--- src/rtl/mips_pc_sequencer_if.sv ---
// Fetch-control bus between the decode/branch-compare logic and the PC sequencer.
// Decode drives the advance controls and redirect requests. The sequencer returns the fetch state.
interface mips_pc_sequencer_if;
  logic        clk_enable;
  logic        stall;
  logic        branch_valid;
  logic        branch_taken;
  logic [15:0] branch_imm;
  logic        jump_imm;
  logic [25:0] jump_index;
  logic        jump_reg;
  logic [31:0] rs_value;
  logic [31:0] instr_address;
  logic [31:0] link_address;
  logic        in_delay_slot;
  logic        active;
  logic        addr_fault;
  logic [1:0]  state;

  // Redirect request semantics (no valid/ready pair):
  // - The redirect inputs are combinational decode of the instruction at instr_address.
  // - They are consumed only on an advance edge: clk_enable=1, stall=0 and the sequencer not halted.
  // - While they are not consumed they carry no obligation.
  // - They are ignored while in_delay_slot=1.
  modport master (
    output clk_enable, stall, branch_valid, branch_taken, branch_imm,
           jump_imm, jump_index, jump_reg, rs_value,
    input  instr_address, link_address, in_delay_slot, active, addr_fault, state
  );

  modport slave (
    input  clk_enable, stall, branch_valid, branch_taken, branch_imm,
           jump_imm, jump_index, jump_reg, rs_value,
    output instr_address, link_address, in_delay_slot, active, addr_fault, state
  );
endinterface

--- src/rtl/mips_pc_sequencer.sv ---
// MIPS program-counter sequencer: reset-vector fetch, delayed branch/jump redirects,
// halt on reaching HALT_ADDR, and a sticky fault for misaligned jr/jalr targets.
module mips_pc_sequencer #(
  parameter logic [31:0] RESET_VECTOR = 32'hBFC00000,
  parameter logic [31:0] HALT_ADDR    = 32'h00000000
) (
  input logic            clk,
  input logic            reset,
  mips_pc_sequencer_if.slave bus
);

  typedef enum logic [1:0] {
    S_RUN   = 2'd0,
    S_DELAY = 2'd1,
    S_HALT  = 2'd2
  } state_t;

  state_t      state;
  logic [31:0] pc;
  logic [31:0] target;
  logic        active;
  logic        in_delay_slot;
  logic        addr_fault;

  logic        advance;
  logic        redirect;
  logic [31:0] pc_plus4;
  logic [31:0] branch_target;
  logic [31:0] jump_target;
  logic [31:0] redirect_target;

  assign advance       = bus.clk_enable && !bus.stall && (state != S_HALT);
  assign pc_plus4      = pc + 32'd4;
  assign branch_target = pc_plus4 + {{14{bus.branch_imm[15]}}, bus.branch_imm, 2'b00};
  assign jump_target   = {pc_plus4[31:28], bus.jump_index, 2'b00};
  assign redirect      = bus.jump_reg || bus.jump_imm || (bus.branch_valid && bus.branch_taken);

  always_comb begin
    redirect_target = branch_target;
    if (bus.jump_reg)      redirect_target = bus.rs_value;
    else if (bus.jump_imm) redirect_target = jump_target;
  end

  always_ff @(posedge clk) begin
    if (reset) begin
      state         <= S_RUN;
      pc            <= RESET_VECTOR;
      target        <= '0;
      active        <= 1'b1;
      in_delay_slot <= 1'b0;
      addr_fault    <= 1'b0;
    end else if (advance) begin
      case (state)
        S_RUN: begin
          // active stays high through the first cycle at HALT_ADDR; this edge ends it
          if (pc == HALT_ADDR) begin
            active <= 1'b0;
            state  <= S_HALT;
          end else begin
            pc <= pc_plus4;
            if (redirect) begin
              target        <= redirect_target;
              in_delay_slot <= 1'b1;
              state         <= S_DELAY;
              if (redirect_target[1:0] != 2'b00) addr_fault <= 1'b1;
            end
          end
        end
        S_DELAY: begin
          in_delay_slot <= 1'b0;
          // A misaligned target is never fetched; PC stays on the delay slot
          if (target[1:0] != 2'b00) begin
            active <= 1'b0;
            state  <= S_HALT;
          end else begin
            pc    <= target;
            state <= S_RUN;
          end
        end
        default: state <= S_HALT;
      endcase
    end
  end

  assign bus.instr_address = pc;
  assign bus.link_address  = pc + 32'd8;
  assign bus.in_delay_slot = in_delay_slot;
  assign bus.active        = active;
  assign bus.addr_fault    = addr_fault;
  assign bus.state         = state;

endmodule
--- src/flat_wrapper.sv ---
// flat-port wrapper written by rule: the top's interface ports become plain ports
module mips_pc_sequencer_flat 
#(
  parameter logic [31:0] RESET_VECTOR = 32'hBFC00000,
  parameter logic [31:0] HALT_ADDR    = 32'h00000000
)
  (clk, reset, bus_clk_enable, bus_stall, bus_branch_valid, bus_branch_taken, bus_branch_imm, bus_jump_imm, bus_jump_index, bus_jump_reg, bus_rs_value, bus_instr_address, bus_link_address, bus_in_delay_slot, bus_active, bus_addr_fault, bus_state);
  mips_pc_sequencer_if bus_i ();
  input logic clk;
  input logic reset;
  input wire logic [$bits(bus_i.clk_enable)-1:0] bus_clk_enable;
  input wire logic [$bits(bus_i.stall)-1:0] bus_stall;
  input wire logic [$bits(bus_i.branch_valid)-1:0] bus_branch_valid;
  input wire logic [$bits(bus_i.branch_taken)-1:0] bus_branch_taken;
  input wire logic [$bits(bus_i.branch_imm)-1:0] bus_branch_imm;
  input wire logic [$bits(bus_i.jump_imm)-1:0] bus_jump_imm;
  input wire logic [$bits(bus_i.jump_index)-1:0] bus_jump_index;
  input wire logic [$bits(bus_i.jump_reg)-1:0] bus_jump_reg;
  input wire logic [$bits(bus_i.rs_value)-1:0] bus_rs_value;
  output wire logic [$bits(bus_i.instr_address)-1:0] bus_instr_address;
  output wire logic [$bits(bus_i.link_address)-1:0] bus_link_address;
  output wire logic [$bits(bus_i.in_delay_slot)-1:0] bus_in_delay_slot;
  output wire logic [$bits(bus_i.active)-1:0] bus_active;
  output wire logic [$bits(bus_i.addr_fault)-1:0] bus_addr_fault;
  output wire logic [$bits(bus_i.state)-1:0] bus_state;
  assign bus_i.clk_enable = bus_clk_enable;
  assign bus_i.stall = bus_stall;
  assign bus_i.branch_valid = bus_branch_valid;
  assign bus_i.branch_taken = bus_branch_taken;
  assign bus_i.branch_imm = bus_branch_imm;
  assign bus_i.jump_imm = bus_jump_imm;
  assign bus_i.jump_index = bus_jump_index;
  assign bus_i.jump_reg = bus_jump_reg;
  assign bus_i.rs_value = bus_rs_value;
  assign bus_instr_address = bus_i.instr_address;
  assign bus_link_address = bus_i.link_address;
  assign bus_in_delay_slot = bus_i.in_delay_slot;
  assign bus_active = bus_i.active;
  assign bus_addr_fault = bus_i.addr_fault;
  assign bus_state = bus_i.state;
  mips_pc_sequencer #(.RESET_VECTOR(RESET_VECTOR), .HALT_ADDR(HALT_ADDR)) u_core (.clk(clk), .reset(reset), .bus(bus_i));
endmodule
--- config.mk ---
export PLATFORM = asap7
export DESIGN_NAME = mips_pc_sequencer_flat
export DESIGN_NICKNAME = d
export VERILOG_FILES = /design/src/rtl/mips_pc_sequencer_if.sv /design/src/rtl/mips_pc_sequencer.sv /design/src/flat_wrapper.sv
export SDC_FILE = /design/constraint.sdc
export NUM_CORES = 1
export LEC_CHECK = 0
export ABC_AREA = 1
export BUFFER_PORTS_ARGS = -buffer_cell BUFx2_ASAP7_75t_R
export CAP_MARGIN = 20
export CORE_UTILIZATION = 45
export CORNER = TC
export CTS_CLUSTER_SIZE = 24
export DETAILED_ROUTE_END_ITERATION = 12
export GPL_TIMING_DRIVEN = 0
export PLACE_DENSITY = 0.68
export SLEW_MARGIN = 10
export SYNTH_ARGS = -nofsm -noshare
export SYNTH_HDL_FRONTEND = slang
export SYNTH_SLANG_ARGS = --single-unit
--- constraint.sdc ---
# times in ps, capacitances in fF
create_clock -name clk -period 510 [get_ports clk]
set_clock_uncertainty 20 [all_clocks]
set_input_delay 76.5 -clock clk [delete_from_list [all_inputs] [get_ports clk]]
set_output_delay 76.5 -clock clk [all_outputs]
set_load 0.5 [all_outputs]
==> reports/metrics.yaml, run 1 <==
detailed_routing:
  viasPerCell: 7.12
  first_pass_iters: 4
  wirelength_microns: 3470
  wl_m3_microns: 1590
  drtIter0Drc: 186
  wl_per_cell_microns: 2.30
  wl_m4_microns: 373
  drc: 0
  drt-m2-wl_microns: 1420
  num_vias: 10724
  ant_nets: 0
timing:
  maxSlewViolCount: 0
  fmax_ghz: 2.01
  tightest_slew_ps: 110
  rsz0062_at_grt: "true"
  tns_ps: 0
  fin_crit_ps: 499
  finalCritPeriodShare: 0.978
  setup_viol_count_final: 0
  relSlewSlack: 0.656
  hold_viol: 0
floorplanning:
  die_height_microns: 18.9
  fp.dieW_microns: 18.9
  initial_core_util: 0.456
  num_rows: 62
  fp.dieArea_sq_um: 358
  core_area_sq_um: 282
  pin_count: 151
power_and_ir_drop:
  combPwrFrac: 0.485
  power_density_mw_per_mm2: 3800
  internal_power_w: 0.000334
  switchingPower_w: 0.000227
  peakVddDrop_uv: 1230
  power_frac_clock: 0.191
  power_switching_share: 0.404
  power_frac_seq: 0.324
  p_leak_nw: 124
critical_path:
  path_cells: "BUFx12 -> NOR2x2 -> NAND2x2 -> NOR2x2 -> NAND2x2 -> NOR2x2 -> INVx2 -> NAND2x2 -> NAND2x2 -> NAND2x2 -> NAND2x2 -> INVx1 -> NAND2x1 -> NOR2x1 -> NAND3x1 -> NAND3x1 -> AOI21x1 -> OAI21x1 -> AOI21x1"
  cpMostUsedCell: "NAND2x2"
  cp-end-kind: "register"
  critPathSlowestCell: "DFFHQNx1"
  crit_path_max_fanout: 8
  arrival_ps: 529
  max_stage_delay_ps: 60
  critPathRequiredTime_ps: 540
  path_class: "reg2reg"
  start_kind: "register"
  reg2reg_depth: 19
synth:
  ys_top_cells_by_count: "INVx1, NAND2x1, AOI21x1"
  synth_top_area_cell: "DFFHQNx1"
  async_reset_ff_frac: 0
  synth_area_leaders: "DFFHQNx1, AOI21x1, NAND2x1, AO21x1, OAI21x1"
  synth.distinct_cells: 36
  synth.ff_latch_count: 69
  synth_xor_area_frac: 0.0827
  synth_comb_area_leader: "simple AND/OR/NAND/NOR gates"
  synthFlopType: "DFFHQNx1"
  synth_top_area_frac: 0.156
  syn_inst: 1197
  synth_fp_nets: 1281
  synth_compound_area_frac: 0.324
  synth-warning-count: 1
  synth_fa_ha_area_frac: 0.00521
  synth_simple_gate_area_frac: 0.326
  yosysMostFrequentCell: "INVx1"
  syn_area_sq_um: 129
  yosysSeqAreaShare: 0.156
  synth_area_per_cell_sq_um: 0.108
grt:
  use_m3: 0.221
  overflow: 0
  grt.busiest_layer: "M2"
  use_m2: 0.296
  track_usage: 0.117
  use_m4: 0.0248
  grt_max_degree: 12
  grt_pass1_wl_microns: 5180
  grt_pass1_vias: 9630
min_path:
  worstHoldPathType: "in2reg"
  hold_depth: 3
placement:
  port-buffer-count: 148
  gp_congestion: 0.586
  hpwl_microns: 2940
finish:
  fin_nets: 1464
  diodes: 0
  layout-drive-gt1-share: 0.342
  area_growth_pct: 14.7
  final_core_util: 0.524
clock_network:
  cts.path.max_buffers: 2
  insertion_delay_ps: 65
  h-tree-depth: 3
  clk_pin_slew_ps: 25
  root_buffer: "BUFx4"
  cts_tree: "built"
  numClockSinks: 69
  cts_buffers: 9
run_status:
  outcome: "complete, no violations"
job:
  cap_violations: 0
-- worst paths after layout --
| kind | startpoint | endpoint | slack (ps) |
|---|---|---|---|
| setup / recovery | u_core.bus.instr_address[3]$_SDFFE_PP0P_ | u_core.target[30]$_SDFFE_PP0P_ | 11 |
| hold / removal | bus_rs_value[12] | u_core.target[12]$_SDFFE_PP0P_ | 21 |
| setup reg to reg | u_core.bus.instr_address[3]$_SDFFE_PP0P_ | u_core.target[30]$_SDFFE_PP0P_ | 11 |
| hold reg to reg | u_core.target[12]$_SDFFE_PP0P_ | u_core.target[12]$_SDFFE_PP0P_ | 43 |
-- cell usage in the layout, fill, tap and decap left out, drive strengths merged, types with 7 or more instances in the layout --
master  netlist  routed
NAND3        26      26
AOI21       128     128
XOR2         61      61
OA211         7       7
AND3         23      23
OR3          14      14
DFFHQN       69      69
BUF          61     244
NOR2        134     134
AND2         34      34
OA21         44      44
NAND2       163     163
AO21        116     116
INV         192     195
OAI21        87      87
NOR3         10      10
-- metal layers --
metal | vias up | share of wire
M3 | 676 | 0.46
M7 | - | 0
M1 | 4194 | -
M5 | 0 | 0.024
M4 | 78 | 0.11
M2 | 5776 | 0.41
M6 | 0 | 0
-- repair_timing --
| action | in CTS | in global routing |
|---|---|---|
| hold buffers | 0 | 0 |
| endpoints found under the setup margin | 8 | 16 |
| setup buffers | 1 | 23 |
| cloned | 0 | 0 |
| pin swaps | 1 | 16 |
| resized for setup | 0 | 14 |
-- metrics by stage --
step | setup WS [ps] | hold WS (ps) | area (sq um) | total power, W | instances
4_1_cts | 5.46 | 18.8 | 145 | 0.000554 | 1484
5_1_grt | -3.39 | 19.6 | 148 | 0.000578 | 1507
2_1_floorplan | 27.9 | 38.8 | 129 | 0.000401 | 1197
6_report | 11.3 | 21.1 | 148 | 0.000560 | 1507
3_3_place_gp | -8.00 | 41.7 | 143 | 0.000451 | 1469
3_5_place_dp | -11.7 | 41.5 | 143 | 0.000452 | 1469
-- power groups by stage --
| stage | combinational (W) | sequential (W) | clock [W] |
|---|---|---|---|
| 6_report | 0.000272 | 0.000182 | 0.000107 |
| 5_1_grt | 0.000284 | 0.000182 | 0.000112 |
| 4_1_cts | 0.000266 | 0.000182 | 0.000107 |
| 3_5_place_dp | 0.000264 | 0.000188 | 0 |
| 3_3_place_gp | 0.000263 | 0.000188 | 0 |
| 2_1_floorplan | 0.000214 | 0.000187 | 0 |
-- sequential cells by signal, summed over array words and instances (netlist names) --
register	flops
u_core.bus.state	2
u_core.bus.addr_fault	1
u_core.target	32
u_core.bus.active	1
u_core.bus.instr_address	32
u_core.bus.in_delay_slot	1
-- critical path: cells and delay by family, from the launching register on --
family | cells | cell delay [ps]
flip-flops | 1 | 60
AO/OA/AOI/OAI | 3 | 44
buffers and inverters | 3 | 60
AND/OR/NAND/NOR | 13 | 288
-- cell type report --
type / instances / area [sq um]
flip-flops and latches: 69 / 20.1
multi-input cells: 875 / 95.8
clock inverters: 3 / 0.248
repair buffers: 172 / 13.1
plain buffers: 61 / 4.93
clock buffers: 11 / 1.24
inverters: 192 / 8.62
well taps: 124 / 3.62
fillers: 1595 / 134
-- cell families (layout without fill, tap and decap cells) --
family | count (synthesis) | after routing
AO/OA/AOI/OAI | 390 | 390
flip-flops | 69 | 69
adder cells (fa/ha/maj) | 4 | 4
buffers and inverters | 253 | 439
XOR/XNOR | 66 | 66
AND/OR/NAND/NOR | 415 | 415
Power figures use the tool's default switching activity.
==> inputs of run 2 (changes only) <==
--- a/config.mk
+++ b/config.mk
@@ -5,7 +5,6 @@
 export SDC_FILE = /design/constraint.sdc
 export NUM_CORES = 1
 export LEC_CHECK = 0
-export ABC_AREA = 1
 export BUFFER_PORTS_ARGS = -buffer_cell BUFx2_ASAP7_75t_R
 export CAP_MARGIN = 20
 export CORE_UTILIZATION = 45
@@ -13,7 +12,7 @@
 export CTS_CLUSTER_SIZE = 24
 export DETAILED_ROUTE_END_ITERATION = 12
 export GPL_TIMING_DRIVEN = 0
-export PLACE_DENSITY = 0.68
+export PLACE_DENSITY = 0.74
 export SLEW_MARGIN = 10
 export SYNTH_ARGS = -nofsm -noshare
 export SYNTH_HDL_FRONTEND = slang
==> reports/metrics.yaml, run 2 <==
synth:
  yosysSeqAreaShare: 0.179  # +0.0227
  synth_area_per_cell_sq_um: 0.117  # +9.0%
  synth_fp_nets: 1043  # -19%
  synth_comb_area_leader: "compound AO/OA/AOI/OAI gates"
  synth_fa_ha_area_frac: 0.0141  # +0.00893
  synth.ff_latch_count: 69  # unchanged
  synth.distinct_cells: 42  # +17%
  synth_area_leaders: "DFFHQNx1, XNOR2x2, OA211x2, NAND2x1, BUFx2"
  ys_top_cells_by_count: "BUFx2, OA211x2, NAND2x1"
  synth_compound_area_frac: 0.333  # +0.00801
  synth_top_area_cell: "DFFHQNx1"
  synth_simple_gate_area_frac: 0.291  # -0.0352
  syn_area_sq_um: 112  # -13%
  synth-warning-count: 1  # unchanged
  async_reset_ff_frac: 0  # unchanged
  syn_inst: 959  # -20%
  synth_top_area_frac: 0.179  # +0.0227
  yosysMostFrequentCell: "BUFx2"
  synth_xor_area_frac: 0.100  # +0.0177
  synthFlopType: "DFFHQNx1"
finish:
  seqCellArea_sq_um: 20.1  # about the same
  final_common_cell: "BUFx2"
  multi_input_area_sq_um: 83.7  # -13%
  fin_nets: 1264  # -14%
  area_growth_pct: 21.0
  finalNonFillerCells: 1301  # -14%
  diodes: 0  # unchanged
  layout_common_cells: "BUFx2, BUFx3, OA211x2"
  final_core_util: 0.551  # +0.0271
  layout-drive-gt1-share: 0.526  # +0.184
  fillers: 1360  # -15%
clock_network:
  h-tree-depth: 3  # unchanged
  numClockSinks: 69  # unchanged
  cts_buffers: 9  # unchanged
  root_buffer: "BUFx4"
  clk_pin_slew_ps: 28  # +4 ps
  cts.path.max_buffers: 2  # unchanged
  cts_tree: "built"
  postCtsHoldBufs: 0  # unchanged
  insertion_delay_ps: 67  # +3 ps
timing:
  finalCritPeriodShare: 1.07  # +0.0970
  setup_viol_count_final: 28  # +28
  hold_viol: 0  # unchanged
  holdWs_ps: 16.4  # -4.68 ps
  rsz0062_at_grt: "true"
  fin_ws_ps: -38.2  # -49.5 ps
  fin_crit_ps: 548  # +49.5 ps
  maxSlewViolCount: 0  # unchanged
  tightest_slew_ps: 93.2  # -17.0 ps
  fmax_ghz: 1.82  # -9.0%
  relSlewSlack: 0.709  # +0.0530
critical_path:
  critPathSlowestCell: "DFFHQNx1"
  crit_path_start: "u_core.bus.instr_address[3]$_SDFFE_PP0P_"
  crit_path_max_fanout: 5  # -3
  cp-end-kind: "register"
  start_kind: "register"
  critPathRequiredTime_ps: 552  # +12 ps
  path_cells: "BUFx3 -> BUFx6f -> XNOR2x2 -> FAx1 -> FAx1 -> INVx1 -> AOI22x1 -> AO221x1 -> AOI211x1 -> OA211x2 -> OA211x2 -> OA21x2 -> OR3x1 -> OA211x2 -> OA211x2"
  cpMostUsedCell: "OA211x2"
  regToRegStartpoint: "u_core.bus.instr_address[3]$_SDFFE_PP0P_"
  r2r_setup_slack_ps: -38  # -49 ps
  endpoint: "u_core.target[17]$_SDFFE_PP0P_"
  path_class: "reg2reg"
  crit_family: "compound AO/OA/AOI/OAI gates"
  reg2reg_depth: 15  # -4
  path_depth: 15  # -4
  arrival_ps: 591  # +62 ps
  timing.rr.end: "u_core.target[17]$_SDFFE_PP0P_"
  max_stage_delay_ps: 61  # about the same
  cp_num_buf_inv: 3  # unchanged
job:
  cap_violations: 0  # unchanged
floorplanning:
  core_area_sq_um: 247  # -12%
  fp.dieW_microns: 17.8  # -5.9%
  num_rows: 58  # -6.5%
  pin_count: 151  # unchanged
  initial_core_util: 0.455  # -0.00129
  fp.dieArea_sq_um: 317  # -11%
  die_height_microns: 17.8  # -5.9%
grt:
  track_usage: 0.128  # +0.0110
  grt_max_degree: 14  # +2
  grt_pass1_wl_microns: 5080  # -2.0%
  overflow: 0  # unchanged
  grt_pass1_vias: 9307  # -3.4%
power_and_ir_drop:
  p_leak_nw: 131  # +5.8%
  peakVddDrop_uv: 1480  # +20%
  power_density_mw_per_mm2: 4010  # +5.7%
  p_total_w: 0.000546  # -2.7%
detailed_routing:
  num_vias: 10447  # -2.6%
  drc: 0  # unchanged
  drtIter0Drc: 296  # +59%
  wl_per_cell_microns: 2.67  # +16%
  viasPerCell: 8.03  # +13%
  wirelength_microns: 3480  # +0.26%
  ant_nets: 0  # unchanged
  first_pass_iters: 4  # unchanged
run_status:
  outcome: "complete, but fails checks"
  violations: "setup timing"
min_path:
  worstHoldPathType: "in2reg"
placement:
  placedCellCount: 1223  # -17%
  gp_congestion: 0.628  # +7.1%
  port-buffer-count: 148  # unchanged
  hpwl_microns: 2650  # -9.7%
run 2: changes by cell type after synthesis, sizes merged, moves of 52 or more:
cell   delta
AOI21   -101
XOR2     -52
XNOR2    +56
NAND2    -89
OA211    +67
INV     -124
OAI21    -66
NOR2     -83
AO21     -58
run 2: worst min-delay path by stage:
stage / from / end / slack [ps] / depth (start not counted)
5_1_grt: bus_stall / u_core.bus.state[1]$_SDFFE_PP0P_ / 15 / 3
6_report: bus_stall / u_core.bus.state[1]$_SDFFE_PP0P_ / 16 / 3
3_5_place_dp: u_core.target[7]$_SDFFE_PP0P_ / u_core.target[7]$_SDFFE_PP0P_ / 37 / 1
3_3_place_gp: u_core.target[7]$_SDFFE_PP0P_ / u_core.target[7]$_SDFFE_PP0P_ / 38 / 1
4_1_cts: bus_stall / u_core.bus.state[1]$_SDFFE_PP0P_ / 16 / 3
2_1_floorplan: u_core.bus.instr_address[0]$_SDFFE_PP0P_ / u_core.bus.instr_address[0]$_SDFFE_PP0P_ / 35 / 1
run 2: worst reg2reg max path, stage delays in order (launching register included):
cell and delay [ps]:
DFFHQNx1 61, BUFx3 27, BUFx6f 20, XNOR2x2 32, FAx1 32, FAx1 39
INVx1 25, AOI22x1 23, AO221x1 36, AOI211x1 23, OA211x2 46, OA211x2 40
OA21x2 26, OR3x1 27, OA211x2 37, OA211x2 32
run 2: final cells by class:
| cell class | count | area share |
|---|---|---|
| repair buffers | 213 | 0.124 |
| inverters | 68 | 0.0220 |
| flip-flops and latches | 69 | 0.148 |
| clock inverters | 4 | 0.00461 |
| clock buffers | 12 | 0.0120 |
| well taps | 116 | 0.0249 |
| plain buffers | 81 | 0.0490 |
| multi-input cells | 738 | 0.616 |
run 2: power by group:
part	switching (W)	internal, W
Sequential	0.00000721	0.000174
Clock	0.0000703	0.0000664
Combinational	0.000112	0.000116
run 2: cells by family after synthesis:
group	count (synthesis)
and+or+nand+nor	351
xor gates and xnor gates	70
AOI/OAI and AO/OA	306
adders and majority gates	11
DFF	69
buffers and inverters	152
run 2: what timing repair did:
item / CTS / global route
endpoints found under the setup margin: 30 / 33
gates resized for setup: 36 / 10
pin swaps: 42 / 41
setup buffers: 51 / 14
run 2: stage by stage:
stage                     instance area, sq um  setup TNS (ps)  setup slack [ps]
after CTS                                  135            -548             -41.3
final                                      136            -471             -38.2
after global placement                     127            -564             -50.8
after detailed placement                   127            -557             -48.7
after floorplan                            113           -16.1             -9.20
after global routing                       136            -844             -54.1
run 2: layer usage:
metal  track usage  routed length (microns)  share of wire  vias up
M1               -                        -              -     3857
M2           0.299                     1240           0.36     5643
M3           0.264                     1720           0.49      839
M4          0.0274                      439           0.13      102
M5          0.0269                       81          0.023        6
M6               0                        3        0.00086        0
M7               0                        0              0        -
==> inputs of run 3 (changes only) <==
--- a/config.mk
+++ b/config.mk
@@ -12,8 +12,9 @@
 export CTS_CLUSTER_SIZE = 24
 export DETAILED_ROUTE_END_ITERATION = 12
 export GPL_TIMING_DRIVEN = 0
-export PLACE_DENSITY = 0.74
+export PLACE_DENSITY = 0.78
 export SLEW_MARGIN = 10
 export SYNTH_ARGS = -nofsm -noshare
 export SYNTH_HDL_FRONTEND = slang
 export SYNTH_SLANG_ARGS = --single-unit
+export TNS_END_PERCENT = 20
==> reports/metrics.yaml, run 3 (synthesized netlist as in run 2, its figures left out) <==
run_status:
  outcome: "complete, but fails checks"
  violations: "setup timing"
critical_path:
  reg2reg_depth: 15  # unchanged
  crit_path_start: "u_core.bus.instr_address[2]$_SDFFE_PP0P_"
  start_kind: "register"
  cp-end-kind: "register"
  endpoint: "u_core.target[17]$_SDFFE_PP0P_"
  r2r_setup_slack_ps: -36  # +2 ps
  critPathRequiredTime_ps: 552  # about the same
  regToRegStartpoint: "u_core.bus.instr_address[2]$_SDFFE_PP0P_"
  arrival_ps: 588  # -2 ps
  path_class: "reg2reg"
  timing.rr.end: "u_core.target[17]$_SDFFE_PP0P_"
  crit_path_max_fanout: 7  # +2
detailed_routing:
  first_pass_iters: 4  # unchanged
  drtIter0Drc: 232  # -22%
  wirelength_microns: 3390  # -2.4%
  ant_nets: 0  # unchanged
  drc: 0  # unchanged
  num_vias: 10349  # -0.94%
  wl_per_cell_microns: 2.66  # -0.52%
  viasPerCell: 8.10  # +0.92%
power_and_ir_drop:
  peakVddDrop_uv: 1480  # about the same
  p_total_w: 0.000520  # -4.6%
  p_leak_nw: 125  # -5.2%
  power_density_mw_per_mm2: 3930  # -2.1%
floorplanning:
  fp.dieArea_sq_um: 317  # unchanged
  fp.dieW_microns: 17.8  # unchanged
  die_height_microns: 17.8  # unchanged
  initial_core_util: 0.455  # unchanged
  pin_count: 151  # unchanged
  core_area_sq_um: 247  # unchanged
  num_rows: 58  # unchanged
finish:
  layout-drive-gt1-share: 0.509  # -0.0167
  fillers: 1387  # +2.0%
  final_common_cell: "BUFx2"
  diodes: 0  # unchanged
  area_growth_pct: 18.0
  fin_nets: 1240  # -1.9%
  layout_common_cells: "BUFx2, OA211x2, NAND2x1"
  fin_area_sq_um: 133  # -2.5%
timing:
  fin_ws_ps: -36.4  # +1.76 ps
  fin_crit_ps: 546  # -1.76 ps
  setup_viol_count_final: 25  # -11%
  maxSlewViolCount: 0  # unchanged
  hold_viol: 0  # unchanged
  tightest_slew_ps: 95.5  # +2.35 ps
  finalCritPeriodShare: 1.07  # -0.00346
  holdWs_ps: 16.3  # -0.106 ps
  tns_ps: -418  # +52.8 ps
  fmax_ghz: 1.83  # +0.32%
  relSlewSlack: 0.702  # -0.00736
  rsz0062_at_grt: "true"
clock_network:
  cts_buffers: 9  # unchanged
  root_buffer: "BUFx4"
  postCtsHoldBufs: 0  # unchanged
  h-tree-depth: 3  # unchanged
  numClockSinks: 69  # unchanged
  insertion_delay_ps: 67  # about the same
  cts_tree: "built"
  cts.path.max_buffers: 2  # unchanged
  clk_pin_slew_ps: 26  # -2 ps
grt:
  overflow: 0  # unchanged
  track_usage: 0.125  # -0.00303
  grt_pass1_wl_microns: 4990  # -1.7%
  grt_pass1_vias: 9153  # -1.7%
  grt_max_degree: 14  # unchanged
placement:
  hpwl_microns: 2650  # -0.18%
  place_area_sq_um: 127  # unchanged
  port-buffer-count: 148  # unchanged
  gp_congestion: 0.635  # +1.1%
job:
  cap_violations: 0  # unchanged
min_path:
  worstHoldPathType: "in2reg"
run 3: worst min path at each step:
stage | depth (start not counted) | from | end
2_1_floorplan | 1 | u_core.bus.instr_address[0]$_SDFFE_PP0P_ | u_core.bus.instr_address[0]$_SDFFE_PP0P_
3_3_place_gp | 1 | u_core.target[7]$_SDFFE_PP0P_ | u_core.target[7]$_SDFFE_PP0P_
3_5_place_dp | 1 | u_core.target[7]$_SDFFE_PP0P_ | u_core.target[7]$_SDFFE_PP0P_
4_1_cts | 3 | bus_stall | u_core.bus.state[1]$_SDFFE_PP0P_
5_1_grt | 3 | bus_stall | u_core.bus.state[1]$_SDFFE_PP0P_
6_report | 3 | bus_stall | u_core.bus.state[1]$_SDFFE_PP0P_
run 3: metal layers:
layer / vias up / track usage / wire, microns
M4: 100 / 0.0271 / 467
M7: - / 0 / 0
M1: 3808 / - / -
M2: 5525 / 0.293 / 1160
M5: 5 / 0.0273 / 85
M6: 0 / 0 / 3
M3: 911 / 0.256 / 1670
run 3: stage by stage:
step	worst slack (ps)	utilization	std cells
after floorplan	-9.57	-	959
after global placement	-51.8	0.514	1223
after detailed placement	-51.3	0.514	1223
after CTS	-42.2	0.528	1256
after global routing	-49.2	0.537	1277
final	-36.4	0.537	1277
run 3: power breakdown:
group	internal, W	total, W	leakage (nW)	switching (W)
clock	0.0000482	0.000118	2.09	0.0000698
combinational	0.000111	0.000221	107	0.000110
sequential	0.000174	0.000181	15.3	0.00000720
run 3: what timing repair did:
item / 4_1_cts / 5_1_grt
setup buffers: 17 / 22
gates cloned: 0 / 1
pin swaps: 20 / 24
resized for setup: 10 / 14
hold endpoints to repair: 0 / 0
endpoints found under the setup margin: 31 / 32
run 3: cell type report:
cell class | instances | area, sq um | area share
multi-input combinational | 738 | 83.1 | 0.627
clock buffer | 11 | 1.20 | 0.00902
timing repair buffer | 188 | 14.6 | 0.110
buffer | 82 | 6.52 | 0.0492
clock inverter | 5 | 0.729 | 0.00550
inverter | 68 | 2.99 | 0.0225
sequential | 69 | 20.1 | 0.152
tap | 116 | 3.38 | 0.0255
run 3: critical path, stage by stage (launching register included):
cell      delay (ps)
DFFHQNx1          61
BUFx6f            25
BUFx12f           18
XNOR2x2           31
FAx1              33
FAx1              39
INVx1             25
OAI21x1           23
AO221x1           34
AOI211x1          25
OA211x2           46
OA211x2           38
OA21x2            25
OR3x1             27
OA211x2           35
OA211x2           32
